## src/rtl/ram_ff_pkg.sv

```systemverilog
// Shared definitions for the multi-port flip-flop RAM: reset-mode enum,
// port-count limits, parameter sanity predicate and write-port priority select.
package ram_ff_pkg;

  localparam int MAX_WR   = 4;
  localparam int MAX_RD   = 8;
  localparam int WR_IDX_W = 2;

  typedef enum logic {
    RST_CLEAR = 1'b0,
    RST_NONE  = 1'b1
  } rst_mode_e;

  // True when every parameter lies inside the range the array supports.
  function automatic bit params_ok(
    input int datawidth,
    input int addrwidth,
    input int depth,
    input int num_wr,
    input int num_rd,
    input int rst_mode,
    input int rd_reg,
    input int bypass
  );
    bit ok;
    ok = 1'b1;
    if (datawidth < 1)                            ok = 1'b0;
    if (addrwidth < 1 || addrwidth > 16)          ok = 1'b0;
    if (depth < 2 || depth > (1 << addrwidth))    ok = 1'b0;
    if (num_wr < 1 || num_wr > MAX_WR)            ok = 1'b0;
    if (num_rd < 1 || num_rd > MAX_RD)            ok = 1'b0;
    if (rst_mode != int'(RST_CLEAR) && rst_mode != int'(RST_NONE)) ok = 1'b0;
    if (rd_reg != 0 && rd_reg != 1)               ok = 1'b0;
    if (bypass != 0 && bypass != 1)               ok = 1'b0;
    return ok;
  endfunction

  // Lowest-indexed set bit wins; returns 0 when nothing is set.
  function automatic logic [WR_IDX_W-1:0] first_winner(input logic [MAX_WR-1:0] hits);
    logic [WR_IDX_W-1:0] idx;
    idx = '0;
    for (int p = MAX_WR - 1; p >= 0; p--) begin
      if (hits[p]) idx = WR_IDX_W'(p);
    end
    return idx;
  endfunction

endpackage

```

## src/rtl/ram_ff_wr_arb.sv

```systemverilog
// Per-word write arbitration: decides which write port (if any) updates each
// word this cycle and flags cycles where several enabled ports hit one word.
module ram_ff_wr_arb
  import ram_ff_pkg::*;
#(
  parameter int ADDRWIDTH = 3,
  parameter int DEPTH     = 1 << ADDRWIDTH,
  parameter int NUM_WR    = 2
) (
  input  logic [NUM_WR-1:0]                en_w_n,
  input  logic [NUM_WR-1:0][ADDRWIDTH-1:0] addr_w,
  output logic [DEPTH-1:0]                 word_we,
  output logic [DEPTH-1:0][WR_IDX_W-1:0]   word_sel,
  output logic                             collision
);

  logic [DEPTH-1:0][MAX_WR-1:0] word_hits;

  // Which enabled ports address each in-range word; unused port slots stay 0.
  always_comb begin
    word_hits = '0;
    for (int w = 0; w < DEPTH; w++) begin
      for (int p = 0; p < NUM_WR; p++) begin
        if (!en_w_n[p] && (addr_w[p] == ADDRWIDTH'(w))) begin
          word_hits[w][p] = 1'b1;
        end
      end
    end
  end

  // Enable, winning port and multi-hit detection per word.
  always_comb begin
    word_we   = '0;
    word_sel  = '0;
    collision = 1'b0;
    for (int w = 0; w < DEPTH; w++) begin
      word_we[w]  = |word_hits[w];
      word_sel[w] = first_winner(word_hits[w]);
      if (|(word_hits[w] & (word_hits[w] - MAX_WR'(1)))) begin
        collision = 1'b1;
      end
    end
  end

endmodule

```

## src/rtl/ram_ff_mp.sv

```systemverilog
// Multi-port flip-flop RAM: NUM_WR write ports and NUM_RD read ports over a
// DEPTH x DATAWIDTH register array, with optional array reset, registered
// read, read-during-write bypass, and registered collision / address flags.
module ram_ff_mp
  import ram_ff_pkg::*;
#(
  parameter int DATAWIDTH = 8,
  parameter int ADDRWIDTH = 3,
  parameter int DEPTH     = 1 << ADDRWIDTH,
  parameter int NUM_WR    = 2,
  parameter int NUM_RD    = 2,
  parameter int RST_MODE  = 0,
  parameter int RD_REG    = 0,
  parameter int BYPASS    = 0
) (
  input  logic                             clk,
  input  logic                             rst_n,
  input  logic [NUM_WR-1:0]                en_w_n,
  input  logic [NUM_WR-1:0][ADDRWIDTH-1:0] addr_w,
  input  logic [NUM_WR-1:0][DATAWIDTH-1:0] data_w,
  input  logic [NUM_RD-1:0]                en_r_n,
  input  logic [NUM_RD-1:0][ADDRWIDTH-1:0] addr_r,
  output logic [NUM_RD-1:0][DATAWIDTH-1:0] data_r,
  output logic                             wr_collision,
  output logic                             addr_err
);

  if (!params_ok(DATAWIDTH, ADDRWIDTH, DEPTH, NUM_WR, NUM_RD, RST_MODE, RD_REG, BYPASS)) begin : g_param_err
    $error("ram_ff_mp: parameter out of supported range");
  end

  logic [DATAWIDTH-1:0]                 mem [DEPTH];
  logic [DEPTH-1:0]                     word_we;
  logic [DEPTH-1:0][WR_IDX_W-1:0]       word_sel;
  logic [DEPTH-1:0][DATAWIDTH-1:0]      word_data;
  logic [NUM_RD-1:0][DATAWIDTH-1:0]     rd_val;
  logic                                 collision_d;
  logic                                 addr_err_d;

  function automatic logic in_range(input logic [ADDRWIDTH-1:0] a);
    return {1'b0, a} < (ADDRWIDTH + 1)'(DEPTH);
  endfunction

  ram_ff_wr_arb #(
    .ADDRWIDTH (ADDRWIDTH),
    .DEPTH     (DEPTH),
    .NUM_WR    (NUM_WR)
  ) u_wr_arb (
    .en_w_n    (en_w_n),
    .addr_w    (addr_w),
    .word_we   (word_we),
    .word_sel  (word_sel),
    .collision (collision_d)
  );

  // Route the winning port's data to each word; shared by the array and bypass.
  always_comb begin
    word_data = '0;
    for (int w = 0; w < DEPTH; w++) begin
      for (int p = 0; p < NUM_WR; p++) begin
        if (word_sel[w] == WR_IDX_W'(p)) begin
          word_data[w] = data_w[p];
        end
      end
    end
  end

  // Any enabled write or read port addressing beyond the array.
  always_comb begin
    addr_err_d = 1'b0;
    for (int p = 0; p < NUM_WR; p++) begin
      if (!en_w_n[p] && !in_range(addr_w[p])) addr_err_d = 1'b1;
    end
    for (int i = 0; i < NUM_RD; i++) begin
      if (!en_r_n[i] && !in_range(addr_r[i])) addr_err_d = 1'b1;
    end
  end

  // Read mux per port: out-of-range and disabled ports yield 0; bypass picks
  // the word being written this cycle, but only while out of reset so a
  // gated write never leaks through.
  always_comb begin
    rd_val = '0;
    for (int i = 0; i < NUM_RD; i++) begin
      if (!en_r_n[i]) begin
        for (int w = 0; w < DEPTH; w++) begin
          if (addr_r[i] == ADDRWIDTH'(w)) begin
            if ((BYPASS != 0) && rst_n && word_we[w]) begin
              rd_val[i] = word_data[w];
            end else begin
              rd_val[i] = mem[w];
            end
          end
        end
      end
    end
  end

  if (RST_MODE == int'(RST_CLEAR)) begin : g_mem_clear
    // Array cleared asynchronously on reset, then written by the winning ports.
    always_ff @(posedge clk or negedge rst_n) begin
      if (!rst_n) begin
        for (int w = 0; w < DEPTH; w++) mem[w] <= '0;
      end else begin
        for (int w = 0; w < DEPTH; w++) begin
          if (word_we[w]) mem[w] <= word_data[w];
        end
      end
    end
  end else begin : g_mem_noreset
    // Array without reset; writes are still dropped while reset is held.
    always_ff @(posedge clk) begin
      for (int w = 0; w < DEPTH; w++) begin
        if (rst_n && word_we[w]) mem[w] <= word_data[w];
      end
    end
  end

  if (RD_REG != 0) begin : g_rd_reg
    // Registered read: enabled ports load at the edge, disabled ports hold.
    always_ff @(posedge clk or negedge rst_n) begin
      if (!rst_n) begin
        data_r <= '0;
      end else begin
        for (int i = 0; i < NUM_RD; i++) begin
          if (!en_r_n[i]) data_r[i] <= rd_val[i];
        end
      end
    end
  end else begin : g_rd_comb
    // Combinational read straight from the mux.
    always_comb begin
      data_r = rd_val;
    end
  end

  // One-cycle status pulses for the previous cycle's collisions and bad addresses.
  always_ff @(posedge clk or negedge rst_n) begin
    if (!rst_n) begin
      wr_collision <= 1'b0;
      addr_err     <= 1'b0;
    end else begin
      wr_collision <= collision_d;
      addr_err     <= addr_err_d;
    end
  end

endmodule

```

## config.mk

```make
export PLATFORM = asap7
export DESIGN_NAME = ram_ff_mp
export DESIGN_NICKNAME = d
export VERILOG_FILES = /design/src/rtl/ram_ff_pkg.sv /design/src/rtl/ram_ff_wr_arb.sv /design/src/rtl/ram_ff_mp.sv
export SDC_FILE = /design/constraint.sdc
export NUM_CORES = 1
export LEC_CHECK = 0
export ABC_AREA = 1
export BUFFER_PORTS_ARGS = -buffer_cell BUFx2_ASAP7_75t_R
export CAP_MARGIN = 20
export CORE_AREA = 2.5 2.5 14.5 14.7
export CORNER = TC
export CTS_CLUSTER_DIAMETER = 20
export DETAILED_ROUTE_END_ITERATION = 8
export DIE_AREA = 0 0 17 17.2
export PLACE_DENSITY = 0.82
export SYNTH_ARGS = -nofsm -noshare
export SYNTH_HDL_FRONTEND = slang
export SYNTH_HIERARCHICAL = 1
export SYNTH_MINIMUM_KEEP_SIZE = 0
export SYNTH_SLANG_ARGS = --single-unit
```

## constraint.sdc

```tcl
# times in ps, capacitances in fF
create_clock -name clk -period 290 [get_ports clk]
set_input_delay 29 -clock clk [delete_from_list [all_inputs] [get_ports clk]]
set_output_delay 29 -clock clk [all_outputs]
set_load 1 [all_outputs]
```

# ---- After elaboration in Yosys (flattened, before gate mapping)
# Index checks and enable logic that the tools add are counted.
dict set report totals {
  reg_bits 65
  in_bits 34
  out_inout_bits 18
  word_cells 181
}
dict set report op_classes {
  add_sub_neg 8
  eq_ne 36
  n_mux 74
  n_bitwise 8
  n_reduce_logical 46
}
# operator n
set ops {}
lappend ops {{$mux 8} 34}
lappend ops {{$eq 3x3->1 const B} 16}
lappend ops {{$mux 1} 40}
lappend ops {{$and 2x4->4} 8}
lappend ops {{$reduce_or 4->1} 8}
lappend ops {{$eq 3x2->1 const B} 8}
lappend ops {{$sub 2x1->3 const B} 8}
lappend ops {{$eq 2x1->1 const B} 8}
lappend ops {{$logic_and 1x1->1} 16}
lappend ops {{$logic_not 2->1} 8}
lappend ops {{$reduce_or 2->1} 8}
lappend ops {{$eq 3x1->1 const B} 4}
lappend ops {{$logic_not 3->1} 4}
lappend ops {{$logic_not 1->1} 2}

# ---- Depth between registers and ports, before layout
# Gate-level depths: netlist of the first run.
dict set report logic_depth {
  depth_word 14
  depth_mapped 8
  ltp_nobuf 8
}

# ---- Hierarchy
# Netlist of the first run, hierarchy kept.
# module instances cells_per_inst area_per_inst_um2 seq_area_each_um2
set by_module_without_submodules {}
lappend by_module_without_submodules {ram_ff_mp 1 588 77.901 24.640}
lappend by_module_without_submodules {ram_ff_wr_arb 1 79 6.998 0.000}

# ---- Least setup slack after synthesis of the first run
# Ideal clock, no wire load.
dict set report synth_path {
  kind {in2reg}
  startpoint {input en_w_n[0]}
  endpoint {register mem[29] (netlist name)}
  setup_time_ps 19.3
  arrival_ps 195.6
  t_required_ps 270.7
  slack_ps 75.1
  path_stages 8
  path_buffers 2
  cell_sequence {INVx3 NAND2x2 NOR2x1 OR2x2 BUFx2 BUFx2 NOR2x1 AO21x1}
}
dict set report synth_via {
  word_cells_on_any_way 9
  classes_between {eq/ne: 1; mux: 4; reduce/logical: 4}
}
# item line
set synth_lines {}
lappend synth_lines {{start: declaration} ram_ff_mp.sv:18} ;# input logic [NUM_WR-1:0] en_w_n,
lappend synth_lines {{$logic_not 1->1} ram_ff_wr_arb.sv:24} ;# if (!en_w_n[p] && (addr_w[p] == ADDRWIDTH'(w))) begin
lappend synth_lines {{$logic_and 1x1->1} ram_ff_wr_arb.sv:24}
lappend synth_lines {{$mux 1} ram_ff_wr_arb.sv:24}
lappend synth_lines {{$reduce_or 2->1} ram_ff_wr_arb.sv:37} ;# word_we[w] = |word_hits[w];
lappend synth_lines {{net word_we[4]} ram_ff_mp.sv:33} ;# logic [DEPTH-1:0] word_we;
lappend synth_lines {{end signal: indexed assignment} ram_ff_mp.sv:106} ;# if (word_we[w]) mem[w] <= word_data[w];
lappend synth_lines {{end: declaration} ram_ff_mp.sv:32} ;# logic [DATAWIDTH-1:0] mem [DEPTH];
# The timed path passes the listed nets, and every way through them passes these cells.
# A chain may end at the register's enable or synchronous reset.

==> results of run 1 <==
==> final cells by class <==
class	instances	area [µm²]
Multi-Input combinational cell	478	52.2
Tie cell	74	3.24
Tap cell	88	2.57
Clock buffer	14	1.49
Clock inverter	2	0.146
Timing Repair Buffer	62	4.78
Sequential cell	65	24.6
Fill cell	728	49.1
Inverter	78	3.65
==> sequential cells by signal, summed over array words and instances (netlist names) <==
signal,cells
wr_collision,1
mem,64
==> logic make-up after synthesis <==
family | Yosys count
AO/OA/AOI/OAI | 187
buffers and inverters | 121
flip-flops | 65
AND/OR/NAND/NOR | 291
other | 3
==> cell usage in the layout, fill, tap and decap left out, types with 3 or more instances in the layout <==
cell and count:
INVx2 7, NOR2x2 10, AO21x1 81, TIEHIx1 65, INVx1 68, BUFx2 55, AOI21x1 18, OR2x2 7
NAND2x2 7, TIELOx1 9, OA21x2 8, DFFASRHQNx1 65, BUFx4 9, NOR2x1 116, AND3x1 16, INVx3 3
AO22x1 64, NAND3x1 48, BUFx3 8, NOR3x1 16, AOI211x1 14, NAND2x1 69
==> worst paths after layout <==
kind                            start    endpoint  slack, ps  cells after the start
hold / removal                  rst_n      mem[0]          3                      3
max in group asynchronous       rst_n      mem[8]        254                      3
hold reg to reg               mem[51]     mem[51]         77                      2
setup reg to reg              mem[56]     mem[56]        150                      3
setup / recovery              mem[31]  data_r[15]          2                      6
min in group clk           data_w[14]     mem[14]         16                      3
==> through the flow <==
step | hold slack (ps) | util [%] | cell area (µm²)
final | 2.77 | 65.4 | 92.7
after global routing | 0.654 | 65.4 | 92.7
after CTS | 3.65 | 65.1 | 92.3
after detailed placement | 45.1 | 63.9 | 90.6
after global placement | 43.7 | 63.9 | 90.6
after floorplan | 7.84 | - | 88.0
==> power by group through the flow <==
stage | Clock, mW | Sequential (mW) | Combinational, mW
2_1_floorplan | 0 | 0.315 | 0.241
3_3_place_gp | 0 | 0.328 | 0.278
3_5_place_dp | 0 | 0.328 | 0.283
4_1_cts | 0.181 | 0.322 | 0.284
5_1_grt | 0.191 | 0.325 | 0.305
6_report | 0.182 | 0.324 | 0.292
==> worst max-delay path, stage by stage (launching register included) <==
cell	delay, ps
DFFASRHQNx1	69
INVx1	27
NAND3x1	15
NAND2x1	27
NOR3x1	21
AOI21x1	14
BUFx2	21
==> what timing repair did <==
action,CTS,global route
hold endpoints to repair,19,0
setup endpoints to repair,0,6
gates resized for setup,0,1
setup buffers,0,4
hold buffers,2,0
==> per-layer routing <==
| layer | up-vias | wire length (µm) | global-route usage, % |
|---|---|---|---|
| M1 | 2355 | - | - |
| M7 | - | 0 | 0 |
| M2 | 3325 | 686 | 17.8 |
| M3 | 514 | 947 | 15.7 |
| M6 | 0 | 0 | 0 |
| M5 | 0 | 52 | 1.92 |
| M4 | 41 | 243 | 2.10 |
==> reports/results.ini, run 1 <==
[logic_synthesis]
syn_inst=667
synth_xor_area_share_pct=0
seq_area_frac_synth_pct=29.0
yosys.area_share.simple_pct=36.6
synth_area_um2=84.9
synth_flop_cell=DFFASRHQNx1
synthArstFlopShare_pct=100
synth_comb_area_leader=simple AND/OR/NAND/NOR gates
yosysUniqueCellTypes=28
synth_compound_area_share_pct=24.8
yosys.area_share.adder_pct=0
yosysTopAreaCell=DFFASRHQNx1
avgSynthCellArea_um2=0.127
netlist.area_leader.share_pct=29.0
synth_commonest_cells=NOR2x1 (116), AO21x1 (81), INVx1 (69), NAND2x1 (69), DFFASRHQNx1 (65)
yosysMostFrequentCell=NOR2x1
ys_warn_count=33
synth_area_leaders=DFFASRHQNx1 (29%), NOR2x1 (12%), AO22x1 (9.9%)
ys_ff_latch=65

[clock_tree]
ctsLongestPathBuffers=2
clk_latency_ps=61
clockRootBuffer=BUFx4
clkTransAtPathRegs_ps=21
cts_tree=built
cts_buffers=9
htreeDepth=3
clkSinkCount=65

[drt]
dr.first_iter.drc_count=196
wl_per_cell_um=2.24
vias_per_cell=7.24
wirelength_um=1930
firstDrtPassIters=3
drc=0
ant_nets=0
num_vias=6235

[power_and_ir_drop]
pwr-share-seq_pct=40.6
combPwrFrac_pct=36.6
p_sw_uw=317
p_per_area_nw_per_um2=8610
power_uw=798
clockPowerShare_pct=22.9
sw_frac_of_total_pct=39.8
p_leak_nw=58.3
vdd_drop_max_mv=2.79
p_int_uw=481

[floorplan]
die_w_um=17
pin_count=52
start_util_pct=59.9
core_um2=142
die_y_um=17.2
rows=44
die_area_um2=292

[grt]
grt_usage_pct=7.76
grt-ovfl-total=0
grt_pass1_wl_um=2940
grt_max_degree=47
grt_pass1_vias=5547

[timing]
slew_headroom_pct=54.1
final_max_slew_viol_count=0
fmax_ghz=3.48
worst_slack_ps=2.45
finalSetupViolCount=0
fin_crit_ps=288
rsz0062_at_grt=false
period_share_pct=99.2
setup_tns_ps=0
finalClockSkew_ps=0
worstMarginPinSlew_ps=147
finalHoldViolCount=0

[finish]
nets=802
instances_no_fill=861
syn_to_final_growth_pct=9.19
drive_gt1_share_pct=16.0
diodes=0

[setup_path]
end_kind=primary output
crit_required_ps=261
cp.arrival_ps=259
cp-start-kind=flop
path_max_fanout=2
crit_type=reg -> out

[place]
dp_cells=839
finalWeightedCongestion=0.599
port_buffers=50
preCtsSetupSlack_ps=28.9
hpwl_um=1560

[hold_path]
hp-class=in -> async

[flow_run]
drv_cap=0

[status]
status=completed

(Power assumes the default switching activity.)
==> inputs of run 2 (changes only) <==
CORE_AREA = 2.5 2.5 19.5 19.7   (was 2.5 2.5 14.5 14.7)
DIE_AREA = 0 0 22 22.2   (was 0 0 17 17.2)
PLACE_DENSITY = 0.48   (was 0.82)
clock period = 320 ps   (was 290 ps; I/O delays follow)
==> run 2 against run 1 <==
Net effect:
- cell count grew 3.7%
- critical endpoint is now data_r[6]
- final area grew 1.1%
- highest routed layer unchanged
- sequential cell count unchanged
- largest cell class unchanged
- clock skew stayed put
- critical path type unchanged
- count of clock-buffer cells in the layout increased by 2
- routed wire length rose by 23%
- via count is 2.0% lower
==> reports/results.ini, run 2 (synthesized netlist as in run 1, its figures left out) <==
[floorplan]
core_um2=284
die_area_um2=488
die_w_um=22
pin_count=52
die_y_um=22.2
start_util_pct=29.9
rows=62

[drt]
m2_length_um=1080
wirelength_um=2370
dr_wl_m3_um=1080
dr_wl_m4_um=149
drc=0
wl_per_cell_um=2.65
top_layer_used=M5
num_vias=6108
ant_nets=0
dr.first_iter.drc_count=158
vias_per_cell=6.84
firstDrtPassIters=4

[power_and_ir_drop]
vdd_drop_max_mv=2.23
p_per_area_nw_per_um2=8080
p_leak_nw=58.3

[setup_path]
crit_required_ps=288
cp-start-kind=flop
crit_family=flip-flops
crit_type=reg -> out
crit_buf_inv=2
cpPeakStageDelay_ps=73
cp.arrival_ps=266
path_max_fanout=2
end_kind=primary output
worstPathCellList=INVx1 > NAND3x1 > NAND2x1 > NOR3x1 > AOI21x1 > BUFx2
rrSetupSlack_ps=186
worst_path_max_delay_cell=DFFASRHQNx1

[clock_tree]
cts-resized-gates=0
ctsLongestPathBuffers=2
ctsHoldBuffers=3
clkTransAtPathRegs_ps=22
cts_tree=built
postCtsSetupRepairBufs=0
clkSinkCount=65
cts_buffers=9
htreeDepth=3
clockRootBuffer=BUFx4
clk_latency_ps=61

[status]
status=completed

[timing]
final_max_slew_viol_count=0
setup_tns_ps=0
worst_slack_ps=22.5
finalHoldViolCount=0
finalSetupViolCount=0
finalClockSkew_ps=0
fmax_ghz=3.36
slew_headroom_pct=56.5
rsz0062_at_grt=false
whs_ps=9.93
fin_crit_ps=298
worstMarginPinSlew_ps=139
period_share_pct=93.0

[grt]
grt-ovfl-total=0
grt_pass1_vias=5414
grt_max_degree=43
grt_usage_pct=5.80
grt_pass1_wl_um=3410

[finish]
largestRegisters=mem (64), wr_collision (1)
largest_reg_flops=64
layout_common_cells=NOR2x1 (116), AO21x1 (81), INVx1 (69), NAND2x1 (69)
drive_gt1_share_pct=15.5
final_core_util_pct=33.0
nets=798
syn_to_final_growth_pct=10.4
diodes=0
mostFrequentLayoutCell=NOR2x1
largest_register=mem

[place]
hpwl_um=1850
port_buffers=50
finalWeightedCongestion=0.534
preCtsSetupSlack_ps=38.9

[flow_run]
drv_cap=0

[hold_path]
hp-class=in -> async

-- run 2: cell types whose count changed in the layout (fill, tap and decap cells not counted) --
cell,previous run,this run
BUFx3,8,4
INVx1,68,69
INVx3,3,1
BUFx6f,2,1
BUFx10,0,3
INVx2,7,6
-- run 2: through the flow --
step | std cells | total power, mW | instance area (µm²)
2_1_floorplan | 738 | 0.503 | 88.0
3_3_place_gp | 874 | 0.563 | 91.5
3_5_place_dp | 874 | 0.563 | 91.5
4_1_cts | 893 | 0.760 | 93.7
5_1_grt | 893 | 0.787 | 93.7
6_report | 893 | 0.757 | 93.7
-- run 2: worst register-to-register path: cells and delay by family (launching register included) --
kind               cells  stage delay (ps)
DFF                    1               81
AOI/OAI and AO/OA      1               19
and+or+nand+nor        1               19
-- run 2: final timing paths --
| path | start | to | depth (start not counted) |
|---|---|---|---|
| max | mem[62] | data_r[6] | 6 |
| min | rst_n | mem[17] | 3 |
| max reg2reg | mem[42] | mem[42] | 2 |
| min reg2reg | mem[37] | mem[37] | 2 |
| max in group asynchronous | rst_n | mem[39] | 4 |
| min in group clk | data_w[11] | mem[59] | 3 |
-- run 2: layer usage --
layer | vias to the layer above | global-route usage [%]
M1 | 2347 | -
M2 | 3483 | 14.4
M3 | 248 | 10.9
M4 | 30 | 1.42
M5 | 0 | 1.36
M6 | 0 | 0
M7 | - | 0
-- run 2: final cells by class --
class / count / area (µm²)
fillers: 1485 / 190
multi-input cells: 478 / 52.2
flip-flops and latches: 65 / 24.6
repair buffers: 58 / 4.36
inverters: 78 / 3.63
well taps: 124 / 3.62
tie cells: 74 / 3.24
clock buffers: 16 / 2.03
-- run 2: power breakdown --
| part | leakage, nW | switching (mW) | internal [mW] | total [mW] |
|---|---|---|---|---|
| combinational | 45.2 | 0.157 | 0.104 | 0.261 |
| clock | 2.61 | 0.0832 | 0.116 | 0.199 |
| sequential | 10.4 | 0.0515 | 0.245 | 0.297 |
